File: src/rtl/mul_pkg.sv
// mul_pkg: shared definitions for the shared shift-add multiplier scheduler.
//   - FSM state encoding (IDLE/LOAD/RUN/DONE) as 2-bit constants
//   - default operand width MUL_W and client count NUM_CLIENTS
//   - sched_dbg_t: snapshot of scheduler control state for observation
//   - owner_onehot(): converts an owner index to a one-hot grant vector
package mul_pkg;

  localparam int MUL_W       = 16;
  localparam int NUM_CLIENTS = 2;

  localparam logic [1:0] ST_IDLE = 2'd0;
  localparam logic [1:0] ST_LOAD = 2'd1;
  localparam logic [1:0] ST_RUN  = 2'd2;
  localparam logic [1:0] ST_DONE = 2'd3;

  typedef struct packed {
    logic [1:0] state;
    logic       rr;
    logic       owner;
  } sched_dbg_t;

  function automatic logic [NUM_CLIENTS-1:0] owner_onehot(input logic owner);
    owner_onehot = owner ? 2'b10 : 2'b01;
  endfunction

endpackage

File: src/rtl/mul_shift_add_dp.sv
// mul_shift_add_dp: iterative shift-add multiplier datapath.
// Holds multiplicand M, multiplier Q, accumulator ACC and step counter.
// Ports:
//   clk, rst_n   clock, asynchronous active-low reset
//   ld           load a/b into M/Q, clear ACC, count <= W
//   step         one add/shift step (add M << (W-count) when Q[0])
//   a, b         operands sampled on ld
//   q_zero       Q will be zero after the current step (Q[W-1:1] == 0)
//   cnt_last     current step is the final one of a full-length run
//   acc          accumulator (2W bits)
module mul_shift_add_dp
  import mul_pkg::*;
#(
  parameter int W = MUL_W
) (
  input  logic           clk,
  input  logic           rst_n,
  input  logic           ld,
  input  logic           step,
  input  logic [W-1:0]   a,
  input  logic [W-1:0]   b,
  output logic           q_zero,
  output logic           cnt_last,
  output logic [2*W-1:0] acc
);

  localparam int CW = $clog2(W + 1);

  logic [W-1:0]   m_r;
  logic [W-1:0]   q_r;
  logic [2*W-1:0] acc_r;
  logic [CW-1:0]  count_r;

  logic [CW-1:0]  shamt;
  logic [2*W-1:0] addend;

  // Bit position of the current multiplier bit: 0 on the first step, W-1 on the last.
  assign shamt  = CW'(W) - count_r;
  assign addend = {{W{1'b0}}, m_r} << shamt;

  // Looks at the post-shift value so the scheduler can leave RUN at the end of this cycle.
  assign q_zero   = (q_r[W-1:1] == '0);
  assign cnt_last = (count_r == CW'(1));
  assign acc      = acc_r;

  always_ff @(posedge clk or negedge rst_n) begin
    if (!rst_n) begin
      m_r     <= '0;
      q_r     <= '0;
      acc_r   <= '0;
      count_r <= '0;
    end else if (ld) begin
      m_r     <= a;
      q_r     <= b;
      acc_r   <= '0;
      count_r <= CW'(W);
    end else if (step) begin
      if (q_r[0]) begin
        acc_r <= acc_r + addend;
      end
      q_r     <= q_r >> 1;
      count_r <= count_r - CW'(1);
    end
  end

endmodule

File: src/rtl/mul_share_sched.sv
// mul_share_sched: shares one iterative shift-add multiplier between two
// requesters with round-robin arbitration.
// Ports:
//   clk, rst_n        clock, asynchronous active-low reset
//   req[1:0]          request levels, held until the client's done
//   a0/b0, a1/b1      per-client operands, sampled in the LOAD cycle
//   gnt[1:0]          one-hot grant, LOAD through DONE
//   busy              scheduler not idle
//   done              one-cycle result pulse
//   done_id           owner of the current/last result
//   product[2W-1:0]   result, valid with done and held until the next one
// Build option: define MUL_SHARE_SCHED_EARLY_EXIT_EN to leave RUN as soon as
// the remaining multiplier bits are all zero.
// Handshake: a client raises req[i] and holds it; a request is only sampled
// while idle; the transaction ends with done=1 and done_id=i for one cycle,
// after which the client may drop or re-raise req[i].
module mul_share_sched
  import mul_pkg::*;
#(
  parameter int W = MUL_W
) (
  input  logic           clk,
  input  logic           rst_n,
  input  logic [1:0]     req,
  input  logic [W-1:0]   a0,
  input  logic [W-1:0]   b0,
  input  logic [W-1:0]   a1,
  input  logic [W-1:0]   b1,
  output logic [1:0]     gnt,
  output logic           busy,
  output logic           done,
  output logic           done_id,
  output logic [2*W-1:0] product
);

  logic [1:0]     state_r;
  logic [1:0]     state_nxt;
  logic           rr_r;
  logic           owner_r;
  logic           pick;
  logic [2*W-1:0] product_r;

  logic           dp_ld;
  logic           dp_step;
  logic           q_zero;
  logic           cnt_last;
  logic [2*W-1:0] acc;
  logic           run_exit;

  sched_dbg_t     unused_dbg;

  // Control snapshot for external checkers; nothing in the design reads it.
  assign unused_dbg = '{state: state_r, rr: rr_r, owner: owner_r};

  assign dp_ld   = (state_r == ST_LOAD);
  assign dp_step = (state_r == ST_RUN);

`ifdef MUL_SHARE_SCHED_EARLY_EXIT_EN
  assign run_exit = cnt_last | q_zero;
`else
  logic unused_q_zero;
  assign unused_q_zero = q_zero;
  assign run_exit      = cnt_last;
`endif

  // Both requesting: rr decides; otherwise whichever single bit is set.
  assign pick = (req == 2'b11) ? rr_r : req[1];

  mul_shift_add_dp #(.W(W)) u_dp (
    .clk      (clk),
    .rst_n    (rst_n),
    .ld       (dp_ld),
    .step     (dp_step),
    .a        (owner_r ? a1 : a0),
    .b        (owner_r ? b1 : b0),
    .q_zero   (q_zero),
    .cnt_last (cnt_last),
    .acc      (acc)
  );

  always_comb begin
    state_nxt = state_r;
    case (state_r)
      ST_IDLE: if (req != 2'b00) state_nxt = ST_LOAD;
      ST_LOAD: state_nxt = ST_RUN;
      ST_RUN:  if (run_exit) state_nxt = ST_DONE;
      ST_DONE: state_nxt = ST_IDLE;
      default: state_nxt = ST_IDLE;
    endcase
  end

  always_ff @(posedge clk or negedge rst_n) begin
    if (!rst_n) begin
      state_r   <= ST_IDLE;
      rr_r      <= 1'b0;
      owner_r   <= 1'b0;
      product_r <= '0;
    end else begin
      state_r <= state_nxt;
      if (state_r == ST_IDLE && req != 2'b00) begin
        owner_r <= pick;
      end
      if (state_r == ST_DONE) begin
        // The client just served yields priority to the other one.
        rr_r      <= ~owner_r;
        product_r <= acc;
      end
    end
  end

  assign busy    = (state_r != ST_IDLE);
  assign done    = (state_r == ST_DONE);
  assign done_id = owner_r;
  assign gnt     = busy ? owner_onehot(owner_r) : 2'b00;
  // Bypass so the result is visible in the same cycle as done.
  assign product = done ? acc : product_r;

endmodule

File: config.mk
export PLATFORM = asap7
export DESIGN_NAME = mul_share_sched
export DESIGN_NICKNAME = d
export VERILOG_FILES = /design/src/rtl/mul_pkg.sv /design/src/rtl/mul_shift_add_dp.sv /design/src/rtl/mul_share_sched.sv
export SDC_FILE = /design/constraint.sdc
export NUM_CORES = 1
export LEC_CHECK = 0
export BUFFER_PORTS_ARGS = -buffer_cell BUFx4_ASAP7_75t_R
export CELL_PAD_IN_SITES_DETAIL_PLACEMENT = 1
export CELL_PAD_IN_SITES_GLOBAL_PLACEMENT = 2
export CORE_AREA = 2.5 2.5 17.5 25.2
export CORNER = BC
export DETAILED_ROUTE_END_ITERATION = 6
export DIE_AREA = 0 0 20 27.7
export PLACE_DENSITY_LB_ADDON = 0.1
export SYNTH_ARGS = -nofsm -noshare
export SYNTH_HDL_FRONTEND = slang
export SYNTH_HIERARCHICAL = 1
export SYNTH_MINIMUM_KEEP_SIZE = 0
export SYNTH_SLANG_ARGS = --single-unit
File: constraint.sdc
# times in ps, capacitances in fF
create_clock -name clk -period 1145 [get_ports clk]
set_input_delay 229 -clock clk [delete_from_list [all_inputs] [get_ports clk]]
set_output_delay 229 -clock clk [all_outputs]
set_load 5 [all_outputs]
Word-level counts from Yosys, hierarchy flattened
Cells that the tools add are included.
W data, S select, Z words.
{ "classes": {"n_addsub": 3, "multipliers": 0, "n_div": 0, "order_cmp": 0, "n_eq_ne": 7, "shifts": 1, "muxes": 16, "n_bitwise": 1, "n_reduce_logical": 8} }
{ "ops": {"columns": ["op", "n"], "rows": [
  ["$mux W32", 4],
  ["$mux W16", 4],
  ["$add A32 B32 Y32", 1],
  ["$shl A16 B5 Y32", 1],
  ["$mux W5", 2],
  ["$mux W2", 4],
  ["$pmux W2 S4", 1],
  ["$reduce_bool A2 Y1", 4],
  ["$eq A2 B2 Y1 const B", 3],
  ["$eq A5 B1 Y1 const B", 1],
  ["$sub A5 B1 Y5 const B", 1],
  ["$sub A5 B5 Y5 const A", 1],
  ["$reduce_and A2 Y1", 2],
  ["$eq A2 B1 Y1 const B", 1],
  ["$logic_not A2 Y1", 1],
  ["$ne A2 B1 Y1 const B", 1],
  ["$ne A2 B2 Y1 const B", 1],
  ["$logic_and A1 B1 Y1", 1],
  ["$mux W1", 1],
  ["$not A1 Y1", 1]
]} }
{ "word_totals": {"reg_bits": 105, "latchBits": 0, "ramBits": 0, "mem_bits_ro": 0, "inputBits": 68, "output_inout_bits": 37, "elab_cells": 44, "mem_count": 0} }

Depth between registers and ports, before layout
Gate-level depths: netlist of run 1.
{ "depth": {"depth_word": 6, "ltp_mapped": 15, "depth_no_buf": 13} }

By module
Netlist of run 1, hierarchy kept.
{ "by_module_without_submodules": {"columns": ["module", "n_inst", "cells_per_inst", "area_per_inst_um2"], "rows": [
  ["mul_shift_add_dp", 1, 928, 115.940],
  ["mul_share_sched", 1, 202, 30.166]
]} }

Worst setup path before layout of run 1
OpenSTA, ideal clock, no wires.
{ "synth_path": {"path_kind": "reg2reg", "from": "register u_dp.count_r[0]", "to": "register u_dp.acc_r[31], in the netlist u_dp/acc[31]", "setup_time_ps": 14.7, "arrival_time_ps": 367.7, "path_slack_ps": 762.5, "stages_incl_launch_ff": 15, "period_less_slack_ps": 382.5, "cell_sequence": "DFFASRHQNx1 AND3x2 BUFx6f XNOR2x2 AND4x2 OR2x2 OA21x2 BUFx3 XNOR2x2 OR4x1 OR3x1 AOI211x1 OR3x1 XNOR2x2 AO31x2"} }
{ "synth_via": {"elab_chain_cells": 6} }
{ "synth_lines": {"columns": ["item", "line", "text"], "rows": [
  ["start, declared", "mul_shift_add_dp.sv:32", "logic [CW-1:0] count_r;"],
  ["start signal, assigned", "mul_shift_add_dp.sv:56", "count_r <= CW'(W);"],
  ["start signal, assigned", "mul_shift_add_dp.sv:62", "count_r <= count_r - CW'(1);"],
  ["$sub A5 B5 Y5", "mul_shift_add_dp.sv:38", "assign shamt = CW'(W) - count_r;"],
  ["$shl A16 B5 Y32", "mul_shift_add_dp.sv:39", "assign addend = {{W{1'b0}}, m_r} << shamt;"],
  ["$add A32 B32 Y32", "mul_shift_add_dp.sv:59", "acc_r <= acc_r + addend;"],
  ["$mux W32", "mul_shift_add_dp.sv:58", "if (q_r[0]) begin"],
  ["$mux W32", "mul_shift_add_dp.sv:57", "end else if (step) begin"],
  ["$mux W32", "mul_shift_add_dp.sv:52", "end else if (ld) begin"],
  ["end signal, assigned", "mul_shift_add_dp.sv:59", null],
  ["end, declared", "mul_shift_add_dp.sv:31", "logic [2*W-1:0] acc_r;"]
]} }
No other way between the ends. The select of a mux whose other input is x is not followed.
A chain may end at the register's enable or synchronous reset.

Final worst setup path of run 1
{ "layout_path": {"from": "register u_dp.count_r[1]", "to": "register u_dp.acc_r[28], in the netlist u_dp/acc[28]"} }
The elaborated chain is that of the path after synthesis.

==> summary.json, run 1 <==
{
  "endpoint_kind": {"value": "register"},
  "avgRoutedWirePerCell": {"value": 2.88, "unit": "um"},
  "min-delay-path-class": {"value": "reg2reg"},
  "clk_path_buf_depth": {"value": 2},
  "cts_post_setup_buffers_inserted": {"value": 0},
  "layout.filler_cells": {"value": 2277},
  "worst_slew_pin_slew": {"value": 182, "unit": "ps"},
  "clock-sinks": {"value": 105},
  "worstSetupPathType": {"value": "reg2reg"},
  "worst_r2r_endpoint": {"value": "u_dp/acc[28]$_DFFE_PN0P_"},
  "die_x": {"value": 20, "unit": "um"},
  "timing.final.crit_share": {"value": 48.1, "unit": "%"},
  "finalWeightedCongestion": {"value": 0.593},
  "wl_m2": {"value": 1370, "unit": "um"},
  "via_count": {"value": 11400},
  "vias_in_the_first_global_route": {"value": 10700},
  "whs_path_depth": {"value": 1},
  "worstSetupStartpointType": {"value": "register"},
  "clk_latency": {"value": 47, "unit": "ps"},
  "tritoncts": {"value": "built"},
  "hold_path_startpoint": {"value": "u_dp/acc[1]$_DFFE_PN0P_"},
  "detailroute.wirelength.m3": {"value": 2290, "unit": "um"},
  "core.rowCount": {"value": 83},
  "post_synth_instance_area": {"value": 146, "unit": "um2"},
  "numCtsBuffers": {"value": 9},
  "crit_path_top_delay_cell": {"value": "DFFASRHQNx1"},
  "timing.fmax": {"value": 1.82, "unit": "GHz"},
  "worst-path-max-fanout": {"value": 33},
  "area.growth.synth_to_final": {"value": 11.8, "unit": "%"},
  "crit_path_max_incr_delay": {"value": 118, "unit": "ps"},
  "critical_path_arrival": {"value": 583, "unit": "ps"},
  "die_h": {"value": 27.7, "unit": "um"},
  "fin_crit": {"value": 551, "unit": "ps"},
  "count_of_input_and_output_buffers": {"value": 104},
  "rrSetupSlack": {"value": 594, "unit": "ps"},
  "floorplan.initialDensity": {"value": 43.5, "unit": "%"},
  "drt-initial-drc-count": {"value": 313},
  "die_area": {"value": 554, "unit": "um2"},
  "cts-htree-levels": {"value": 3},
  "overflow": {"value": 0},
  "cp.required": {"value": 1177, "unit": "ps"},
  "io_pins": {"value": 105},
  "rsz0062_at_grt": {"value": "no"},
  "critical_path_buffers_and_inverters": {"value": 1},
  "status": {"value": "finished clean"},
  "hpwlAfterDp": {"value": 3350, "unit": "um"},
  "critical_path.top_delay_family": {"value": "compound AO/OA/AOI/OAI gates"},
  "cp_cell_sequence": {"value": "INVx1 > OA211x2 > OA33x2 > OR2x2 > AO32x1 > OR4x1 > OR5x1 > AO211x2 > AND4x1 > AO221x1 > XOR2x2 > AO22x1"},
  "drive_above_1_share": {"value": 39.0, "unit": "%"},
  "worstRegToRegCells": {"value": 12},
  "global_route.usage.total": {"value": 8.87, "unit": "%"},
  "timing_hold_violations_final": {"value": 0},
  "highest_layer": {"value": "M5"},
  "finish.cell_count_without_fillers": {"value": 1452},
  "slew_headroom": {"value": 43.1, "unit": "%"},
  "finalSetupViolCount": {"value": 0},
  "drc": {"value": 0},
  "drv_cap": {"value": 0},
  "fin_setup_tns": {"value": 0, "unit": "ps"},
  "final_core_utilization": {"value": 48.6, "unit": "%"},
  "maximum_number_of_pins_on_one_net_before_global_route_repair": {"value": 55},
  "syn_warnings": {"value": 33},
  "number_of_max_slew_violations_in_the_final_report": {"value": 0},
  "viasPerCell": {"value": 7.83},
  "clk_root_buffer_cell": {"value": "BUFx8"},
  "antenna-diode-count": {"value": 0},
  "m4RoutedLength": {"value": 336, "unit": "um"},
  "hold_buffers": {"value": 0},
  "timing.hold.worst_endpoint": {"value": "u_dp/acc[1]$_DFFE_PN0P_"},
  "post_synth_inst_count": {"value": 1126},
  "drt-total-wl": {"value": 4180, "unit": "um"},
  "cts-resized-gates": {"value": 0},
  "mean_cell_area_of_the_mapped_netlist": {"value": 0.129, "unit": "um2"},
  "grt_pass1_wl": {"value": 6180, "unit": "um"},
  "ant_nets": {"value": 0},
  "core_region_area": {"value": 335, "unit": "um2"},
  "drt_first_pass_iters": {"value": 4},
  "placed_cells_incl_taps": {"value": 1436},
  "clock-skew-final": {"value": 4.10, "unit": "ps"},
  "reg2reg_launch_point": {"value": "u_dp/count_r[1]$_DFFE_PN0P_"},
  "path_clk_slew": {"value": 18, "unit": "ps"},
  "number_of_nets_in_the_final_layout": {"value": 1350}
}
-- cells in the final DEF, fill, tap and decap left out, types with 20 or more instances in the layout --
master	instances
AND3x1	33
AOI21x1	27
OR3x1	75
XNOR2x2	28
AND2x2	74
NOR2x1	29
AO21x1	129
NAND2x1	53
OA21x2	81
OA211x2	51
OAI21x1	45
BUFx4	104
OR4x1	20
TIEHIx1	105
INVx1	71
OR2x2	57
DFFASRHQNx1	105
-- sequential cells by signal, indices dropped and copies added, names as in the netlist --
signal,cells
product_r,32
u_dp/acc,32
u_dp/m_r,16
u_dp/q_r,16
u_dp/count_r,5
state_r,2
done_id,1
rr_r,1
-- final cells by class --
type / count / area [um2] / area share (%)
multi-input combinational: 877 / 96.1 / 59.0
sequential: 105 / 39.8 / 24.4
timing repair buffer: 109 / 11.1 / 6.79
tap: 166 / 4.84 / 2.97
tie: 105 / 4.59 / 2.82
inverter: 74 / 3.30 / 2.02
clock buffer: 10 / 1.65 / 1.01
clock inverter: 6 / 1.52 / 0.931
-- how the worst max path moves through the flow --
stage	from	endpoint	slack (ps)	depth (start not counted)
4_1_cts	u_dp/count_r[1]$_DFFE_PN0P_	u_dp/acc[28]$_DFFE_PN0P_	605	12
2_1_floorplan	u_dp/count_r[0]$_DFFE_PN0P_	u_dp/acc[31]$_DFFE_PN0P_	763	14
6_report	u_dp/count_r[1]$_DFFE_PN0P_	u_dp/acc[28]$_DFFE_PN0P_	594	12
3_3_place_gp	u_dp/count_r[1]$_DFFE_PN0P_	u_dp/acc[28]$_DFFE_PN0P_	614	12
5_1_grt	u_dp/count_r[1]$_DFFE_PN0P_	u_dp/acc[28]$_DFFE_PN0P_	584	12
3_5_place_dp	u_dp/count_r[1]$_DFFE_PN0P_	u_dp/acc[28]$_DFFE_PN0P_	610	12
-- per-layer routing --
metal  global-route usage [%]  vias to the layer above
M2                       16.2                     6499
M6                          0                        0
M4                       2.98                       83
M5                       2.90                        0
M1                          -                     4275
M7                          0                        -
M3                       20.5                      505
-- stage by stage --
stage                     area [um2]  hold WS (ps)  setup slack, ps
after floorplan                  150          39.7              763
after detailed placement         160          41.4              610
after global routing             163          43.4              584
after CTS                        163          41.6              605
final                            163          41.4              594
after global placement           160          41.1              614
Power of run 1 is not shown: default switching activity piles up to over one toggle a cycle in this logic, so the estimate is an artifact.
==> run 2: changes to the inputs <==
--- a/config.mk
+++ b/config.mk
@@ -8,10 +8,10 @@
 export BUFFER_PORTS_ARGS = -buffer_cell BUFx4_ASAP7_75t_R
 export CELL_PAD_IN_SITES_DETAIL_PLACEMENT = 1
 export CELL_PAD_IN_SITES_GLOBAL_PLACEMENT = 2
-export CORE_AREA = 2.5 2.5 17.5 25.2
+export CORE_AREA = 2.5 2.5 19.1 27.5
 export CORNER = BC
 export DETAILED_ROUTE_END_ITERATION = 6
-export DIE_AREA = 0 0 20 27.7
+export DIE_AREA = 0 0 21.6 30
 export PLACE_DENSITY_LB_ADDON = 0.1
 export SYNTH_ARGS = -nofsm -noshare
 export SYNTH_HDL_FRONTEND = slang
==> constraint.sdc (replaced) <==
# times in ps, capacitances in fF
create_clock -name clk -period 490 [get_ports clk]
set_input_delay 98 -clock clk [delete_from_list [all_inputs] [get_ports clk]]
set_output_delay 98 -clock clk [all_outputs]
set_load 5 [all_outputs]
==> run 2 against run 1 <==
Wire length rose by 5.9%. Final cell count rose by 2.3%. Critical endpoint is now u_dp/acc[25]$_DFFE_PN0P_. Hold slack improved by 0.37 ps. Sequential share of layout area fell by 0.31 points. Highest routed layer unchanged. Clock skew rose by 0.84 ps.
==> summary.json, run 2 (synthesis gave the netlist of run 1 again) <==
{
  "number_of_max_slew_violations_in_the_final_report": {"value": 0},
  "finish.cell_count_without_fillers": {"value": 1485},
  "avgRoutedWirePerCell": {"value": 2.98, "unit": "um"},
  "maximum_number_of_pins_on_one_net_before_global_route_repair": {"value": 89},
  "fin_setup_tns": {"value": 0, "unit": "ps"},
  "io_pins": {"value": 105},
  "drt_first_pass_iters": {"value": 4},
  "timing_hold_violations_final": {"value": 0},
  "finalWeightedCongestion": {"value": 0.582},
  "rsz0062_at_grt": {"value": "no"},
  "worst-path-max-fanout": {"value": 13},
  "grt_pass1_wl": {"value": 6440, "unit": "um"},
  "number_of_nets_in_the_final_layout": {"value": 1367},
  "drt-initial-drc-count": {"value": 201},
  "drv_cap": {"value": 0},
  "fin_worst_hold_slack": {"value": 41.8, "unit": "ps"},
  "timing.fmax": {"value": 2.26, "unit": "GHz"},
  "count_of_input_and_output_buffers": {"value": 104},
  "drt-total-wl": {"value": 4420, "unit": "um"},
  "fin_crit": {"value": 443, "unit": "ps"},
  "via_count": {"value": 11300},
  "global_route.usage.total": {"value": 8.09, "unit": "%"},
  "die_x": {"value": 21.6, "unit": "um"},
  "area.growth.synth_to_final": {"value": 13.2, "unit": "%"},
  "clock-skew-final": {"value": 4.94, "unit": "ps"},
  "numCtsBuffers": {"value": 9},
  "finalSetupViolCount": {"value": 0},
  "cts_post_setup_buffers_inserted": {"value": 0},
  "die_h": {"value": 30, "unit": "um"},
  "drc": {"value": 0},
  "vias_in_the_first_global_route": {"value": 10600},
  "min-delay-path-class": {"value": "reg2reg"},
  "die_area": {"value": 648, "unit": "um2"},
  "status": {"value": "finished clean"},
  "cp.required": {"value": 522, "unit": "ps"},
  "placed_cells_incl_taps": {"value": 1469},
  "critical_path_arrival": {"value": 475, "unit": "ps"},
  "crit_path_max_incr_delay": {"value": 65, "unit": "ps"},
  "clk_root_buffer_cell": {"value": "BUFx8"},
  "final_common_cell": {"value": "AO21x1"},
  "crit_path_top_delay_cell": {"value": "DFFASRHQNx1"},
  "floorplan.initialDensity": {"value": 35.9, "unit": "%"},
  "worst_slew_pin_slew": {"value": 277, "unit": "ps"},
  "cts-htree-levels": {"value": 3},
  "cp_cell_sequence": {"value": "AND2x4 > XNOR2x1 > BUFx3 > OR3x1 > AO21x1 > AND3x2 > OR3x1 > OR3x1 > OR4x1 > NAND3x1 > AO31x2 > AND4x1 > OR4x1"},
  "most-common-layout-cells": {"value": "129 x AO21x1, 105 x DFFASRHQNx1, 105 x TIEHIx1"},
  "antenna-diode-count": {"value": 0},
  "final_core_utilization": {"value": 40.6, "unit": "%"},
  "core_region_area": {"value": 406, "unit": "um2"},
  "core.rowCount": {"value": 91},
  "viasPerCell": {"value": 7.59},
  "clk_path_buf_depth": {"value": 2},
  "worstSetupStartpointType": {"value": "register"},
  "hold_buffers": {"value": 0},
  "hpwlAfterDp": {"value": 3610, "unit": "um"},
  "tritoncts": {"value": "built"},
  "slew_headroom": {"value": 13.4, "unit": "%"},
  "worstSetupPathType": {"value": "reg2reg"},
  "path_clk_slew": {"value": 18, "unit": "ps"},
  "endpoint_kind": {"value": "register"},
  "ant_nets": {"value": 0},
  "drive_above_1_share": {"value": 39.8, "unit": "%"},
  "clock-sinks": {"value": 105},
  "cp_common_cell": {"value": "OR3x1"},
  "clk_latency": {"value": 48, "unit": "ps"},
  "timing.final.crit_share": {"value": 90.4, "unit": "%"},
  "cts-resized-gates": {"value": 0},
  "overflow": {"value": 0}
}
==> run 2: changes by cell type in the layout (fill, tap and decap cells not counted), sizes merged <==
cell,previous run,this run
BUF,119,136
==> run 2: area by class of cell <==
| cell class | count | area (um2) |
|---|---|---|
| well taps | 182 | 5.31 |
| clock inverters | 6 | 1.52 |
| multi-input cells | 877 | 96.1 |
| repair buffers | 126 | 12.6 |
| clock buffers | 10 | 1.75 |
| tie cells | 105 | 4.59 |
| fillers | 2538 | 241 |
| flip-flops and latches | 105 | 39.8 |
| inverters | 74 | 3.30 |
==> run 2: worst max-delay path, delay by kind of cell (launching register included) <==
kind	cells	cell delay (ps)
and+or+nand+nor	9	234
DFF	1	65
AOI/OAI and AO/OA	2	54
xor gates and xnor gates	1	39
buffers and inverters	1	30
==> run 2: per-layer routing <==
layer | vias up | routed length [um] | global-route usage (%)
M2 | 6510 | 1490 | 14.5
M4 | 70 | 281 | 2.71
M6 | 0 | 0 | 0
M1 | 4308 | - | -
M7 | - | 0 | 0
M3 | 381 | 2560 | 19.9
M5 | 0 | 87 | 1.44
==> run 2: final timing paths <==
kind                                       endpoint  slack, ps  cells after the start                         from
setup / recovery           u_dp/acc[25]$_DFFE_PN0P_         47                     13  u_dp/count_r[0]$_DFFE_PN0P_
hold / removal              u_dp/acc[1]$_DFFE_PN0P_         42                      1      u_dp/acc[1]$_DFFE_PN0P_
setup reg to reg           u_dp/acc[25]$_DFFE_PN0P_         47                     13  u_dp/count_r[0]$_DFFE_PN0P_
hold reg to reg             u_dp/acc[1]$_DFFE_PN0P_         42                      1      u_dp/acc[1]$_DFFE_PN0P_
max in group asynchronous   product_r[20]$_DFF_PN0_        328                      2                        rst_n
min in group asynchronous   product_r[30]$_DFF_PN0_         61                      1                        rst_n
==> run 2: metrics by stage <==
step                      setup slack (ps)  cell area (um2)
after detailed placement              53.0              162
after global routing                  39.0              165
after global placement                56.1              162
after CTS                             51.4              165
after floorplan                        108              150
final                                 47.2              165
Power of run 2 is left out for the same reason.
==> run 3: changes to the inputs <==
--- a/config.mk
+++ b/config.mk
@@ -8,10 +8,11 @@
 export BUFFER_PORTS_ARGS = -buffer_cell BUFx4_ASAP7_75t_R
 export CELL_PAD_IN_SITES_DETAIL_PLACEMENT = 1
 export CELL_PAD_IN_SITES_GLOBAL_PLACEMENT = 2
-export CORE_AREA = 2.5 2.5 19.1 27.5
+export CORE_AREA = 2.5 2.5 18.9 27.2
 export CORNER = BC
+export CTS_BUF_LIST = BUFx8_ASAP7_75t_R
 export DETAILED_ROUTE_END_ITERATION = 6
-export DIE_AREA = 0 0 21.6 30
+export DIE_AREA = 0 0 21.4 29.7
 export PLACE_DENSITY_LB_ADDON = 0.1
 export SYNTH_ARGS = -nofsm -noshare
 export SYNTH_HDL_FRONTEND = slang
==> run 3 against run 2 <==
Worst setup slack worse by 22 ps. Non-clock buffer count decreased by 3. Critical path type unchanged. Hold slack better by 0.77 ps. Largest cell class unchanged. Critical path depth unchanged. Count of clock-buffer cells in the layout shrank 1.
==> summary.json, run 3 (synthesis gave the netlist of run 1 again) <==
{
  "core_region_area": {"value": 398, "unit": "um2"},
  "avgRoutedWirePerCell": {"value": 2.98, "unit": "um"},
  "via_count": {"value": 11300},
  "number_of_nets_in_the_final_layout": {"value": 1364},
  "die_area": {"value": 636, "unit": "um2"},
  "global_route.usage.total": {"value": 8.18, "unit": "%"},
  "status": {"value": "finished clean"},
  "vias_in_the_first_global_route": {"value": 10600},
  "crit_path_top_delay_cell": {"value": "DFFASRHQNx1"},
  "worst-path-max-fanout": {"value": 26},
  "fin_setup_tns": {"value": 0, "unit": "ps"},
  "antenna-diode-count": {"value": 0},
  "maximum_number_of_pins_on_one_net_before_global_route_repair": {"value": 73},
  "timing.final.crit_share": {"value": 94.9, "unit": "%"},
  "die_x": {"value": 21.4, "unit": "um"},
  "die_h": {"value": 29.7, "unit": "um"},
  "clock-sinks": {"value": 105},
  "worstRegToRegCells": {"value": 13},
  "path_clk_slew": {"value": 18, "unit": "ps"},
  "cts-resized-gates": {"value": 0},
  "grt_pass1_wl": {"value": 6470, "unit": "um"},
  "hold_buffers": {"value": 0},
  "hpwlAfterDp": {"value": 3610, "unit": "um"},
  "critical_path_arrival": {"value": 497, "unit": "ps"},
  "io_pins": {"value": 105},
  "area.growth.synth_to_final": {"value": 12.8, "unit": "%"},
  "worstSetupPathType": {"value": "reg2reg"},
  "cp.required": {"value": 523, "unit": "ps"},
  "worstSetupStartpointType": {"value": "register"},
  "timing.fmax": {"value": 2.15, "unit": "GHz"},
  "cp_cell_sequence": {"value": "BUFx3 > INVx2 > OA211x2 > OR3x1 > AO21x1 > AND3x2 > OR3x1 > OR3x1 > OR4x1 > NAND3x1 > AO31x2 > AND4x1 > OR4x1"},
  "reg2reg_launch_point": {"value": "u_dp/count_r[0]$_DFFE_PN0P_"},
  "cts-htree-levels": {"value": 3},
  "crit_path_max_incr_delay": {"value": 63, "unit": "ps"},
  "rsz0062_at_grt": {"value": "no"},
  "drv_cap": {"value": 0},
  "number_of_max_slew_violations_in_the_final_report": {"value": 0},
  "final_core_utilization": {"value": 41.3, "unit": "%"},
  "cp_common_cell": {"value": "OR3x1"},
  "slew_headroom": {"value": 28.5, "unit": "%"},
  "clk_latency": {"value": 47, "unit": "ps"},
  "layout.filler_cells": {"value": 2524},
  "finalSetupViolCount": {"value": 0},
  "numCtsBuffers": {"value": 9},
  "drt-total-wl": {"value": 4410, "unit": "um"},
  "fin_worst_hold_slack": {"value": 42.6, "unit": "ps"},
  "core.rowCount": {"value": 90},
  "floorplan.initialDensity": {"value": 36.6, "unit": "%"},
  "finalWeightedCongestion": {"value": 0.587},
  "overflow": {"value": 0},
  "rrSetupSlack": {"value": 25, "unit": "ps"},
  "count_of_input_and_output_buffers": {"value": 104},
  "cts_post_setup_buffers_inserted": {"value": 0},
  "tritoncts": {"value": "built"},
  "min-delay-path-class": {"value": "reg2reg"},
  "clk_root_buffer_cell": {"value": "BUFx8"},
  "viasPerCell": {"value": 7.66},
  "drc": {"value": 0},
  "fin_crit": {"value": 465, "unit": "ps"},
  "clk_path_buf_depth": {"value": 2},
  "drt_first_pass_iters": {"value": 5},
  "worst_slew_pin_slew": {"value": 229, "unit": "ps"},
  "cp-startpoint": {"value": "u_dp/count_r[0]$_DFFE_PN0P_"},
  "drt-initial-drc-count": {"value": 269},
  "timing_hold_violations_final": {"value": 0},
  "clock-skew-final": {"value": 3.95, "unit": "ps"},
  "setup.worst_path.end": {"value": "u_dp/acc[25]$_DFFE_PN0P_"},
  "most-common-layout-cells": {"value": "129 x AO21x1, 105 x DFFASRHQNx1, 105 x TIEHIx1"},
  "drive_above_1_share": {"value": 39.6, "unit": "%"},
  "ant_nets": {"value": 0},
  "worst_r2r_endpoint": {"value": "u_dp/acc[25]$_DFFE_PN0P_"},
  "final_common_cell": {"value": "AO21x1"},
  "endpoint_kind": {"value": "register"}
}
==> run 3: cell types whose count changed in the layout (fill, tap and decap cells not counted), sizes merged <==
cell and delta:
BUF -4, INV +2, CKINVDC -1
==> run 3: per-stage QoR <==
stage	setup slack, ps	instances	instance area [um2]
final	25.1	1480	164
after global routing	18.3	1480	164
after CTS	34.3	1480	164
after detailed placement	37.3	1464	161
after global placement	40.8	1464	161
after floorplan	108	1229	150
==> run 3: worst max-delay path: cells and delay by family, from the launching register on <==
family	cells	cell delay [ps]
buffers and inverters	2	67
DFF	1	63
and+or+nand+nor	8	211
AOI/OAI and AO/OA	3	98
==> run 3: how the worst min path moves through the flow <==
stage | start | endpoint | slack (ps) | depth (start not counted)
after floorplan | u_dp/acc[1]$_DFFE_PN0P_ | u_dp/acc[1]$_DFFE_PN0P_ | 40 | 1
after global placement | u_dp/acc[1]$_DFFE_PN0P_ | u_dp/acc[1]$_DFFE_PN0P_ | 41 | 1
after detailed placement | u_dp/acc[1]$_DFFE_PN0P_ | u_dp/acc[1]$_DFFE_PN0P_ | 42 | 1
after CTS | u_dp/acc[1]$_DFFE_PN0P_ | u_dp/acc[1]$_DFFE_PN0P_ | 42 | 1
after global routing | u_dp/acc[1]$_DFFE_PN0P_ | u_dp/acc[1]$_DFFE_PN0P_ | 44 | 1
final | u_dp/acc[1]$_DFFE_PN0P_ | u_dp/acc[1]$_DFFE_PN0P_ | 43 | 1
==> run 3: final cells by class <==
class | count | area, um2 | area share, %
Clock inverter | 7 | 1.47 | 0.896
Inverter | 74 | 3.30 | 2.00
Tie cell | 105 | 4.59 | 2.79
Clock buffer | 9 | 1.57 | 0.958
Tap cell | 180 | 5.25 | 3.19
Timing Repair Buffer | 123 | 12.3 | 7.47
Multi-Input combinational cell | 877 | 96.1 | 58.5
Sequential cell | 105 | 39.8 | 24.2
==> run 3: per-layer routing <==
metal | wire, um | GRT usage (%) | up-vias
M7 | 0 | 0 | -
M3 | 2490 | 19.3 | 422
M5 | 122 | 1.89 | 0
M1 | - | - | 4302
M6 | 0 | 0 | 0
M2 | 1510 | 15.2 | 6535
M4 | 289 | 2.68 | 73
Power of run 3 is left out for the same reason.
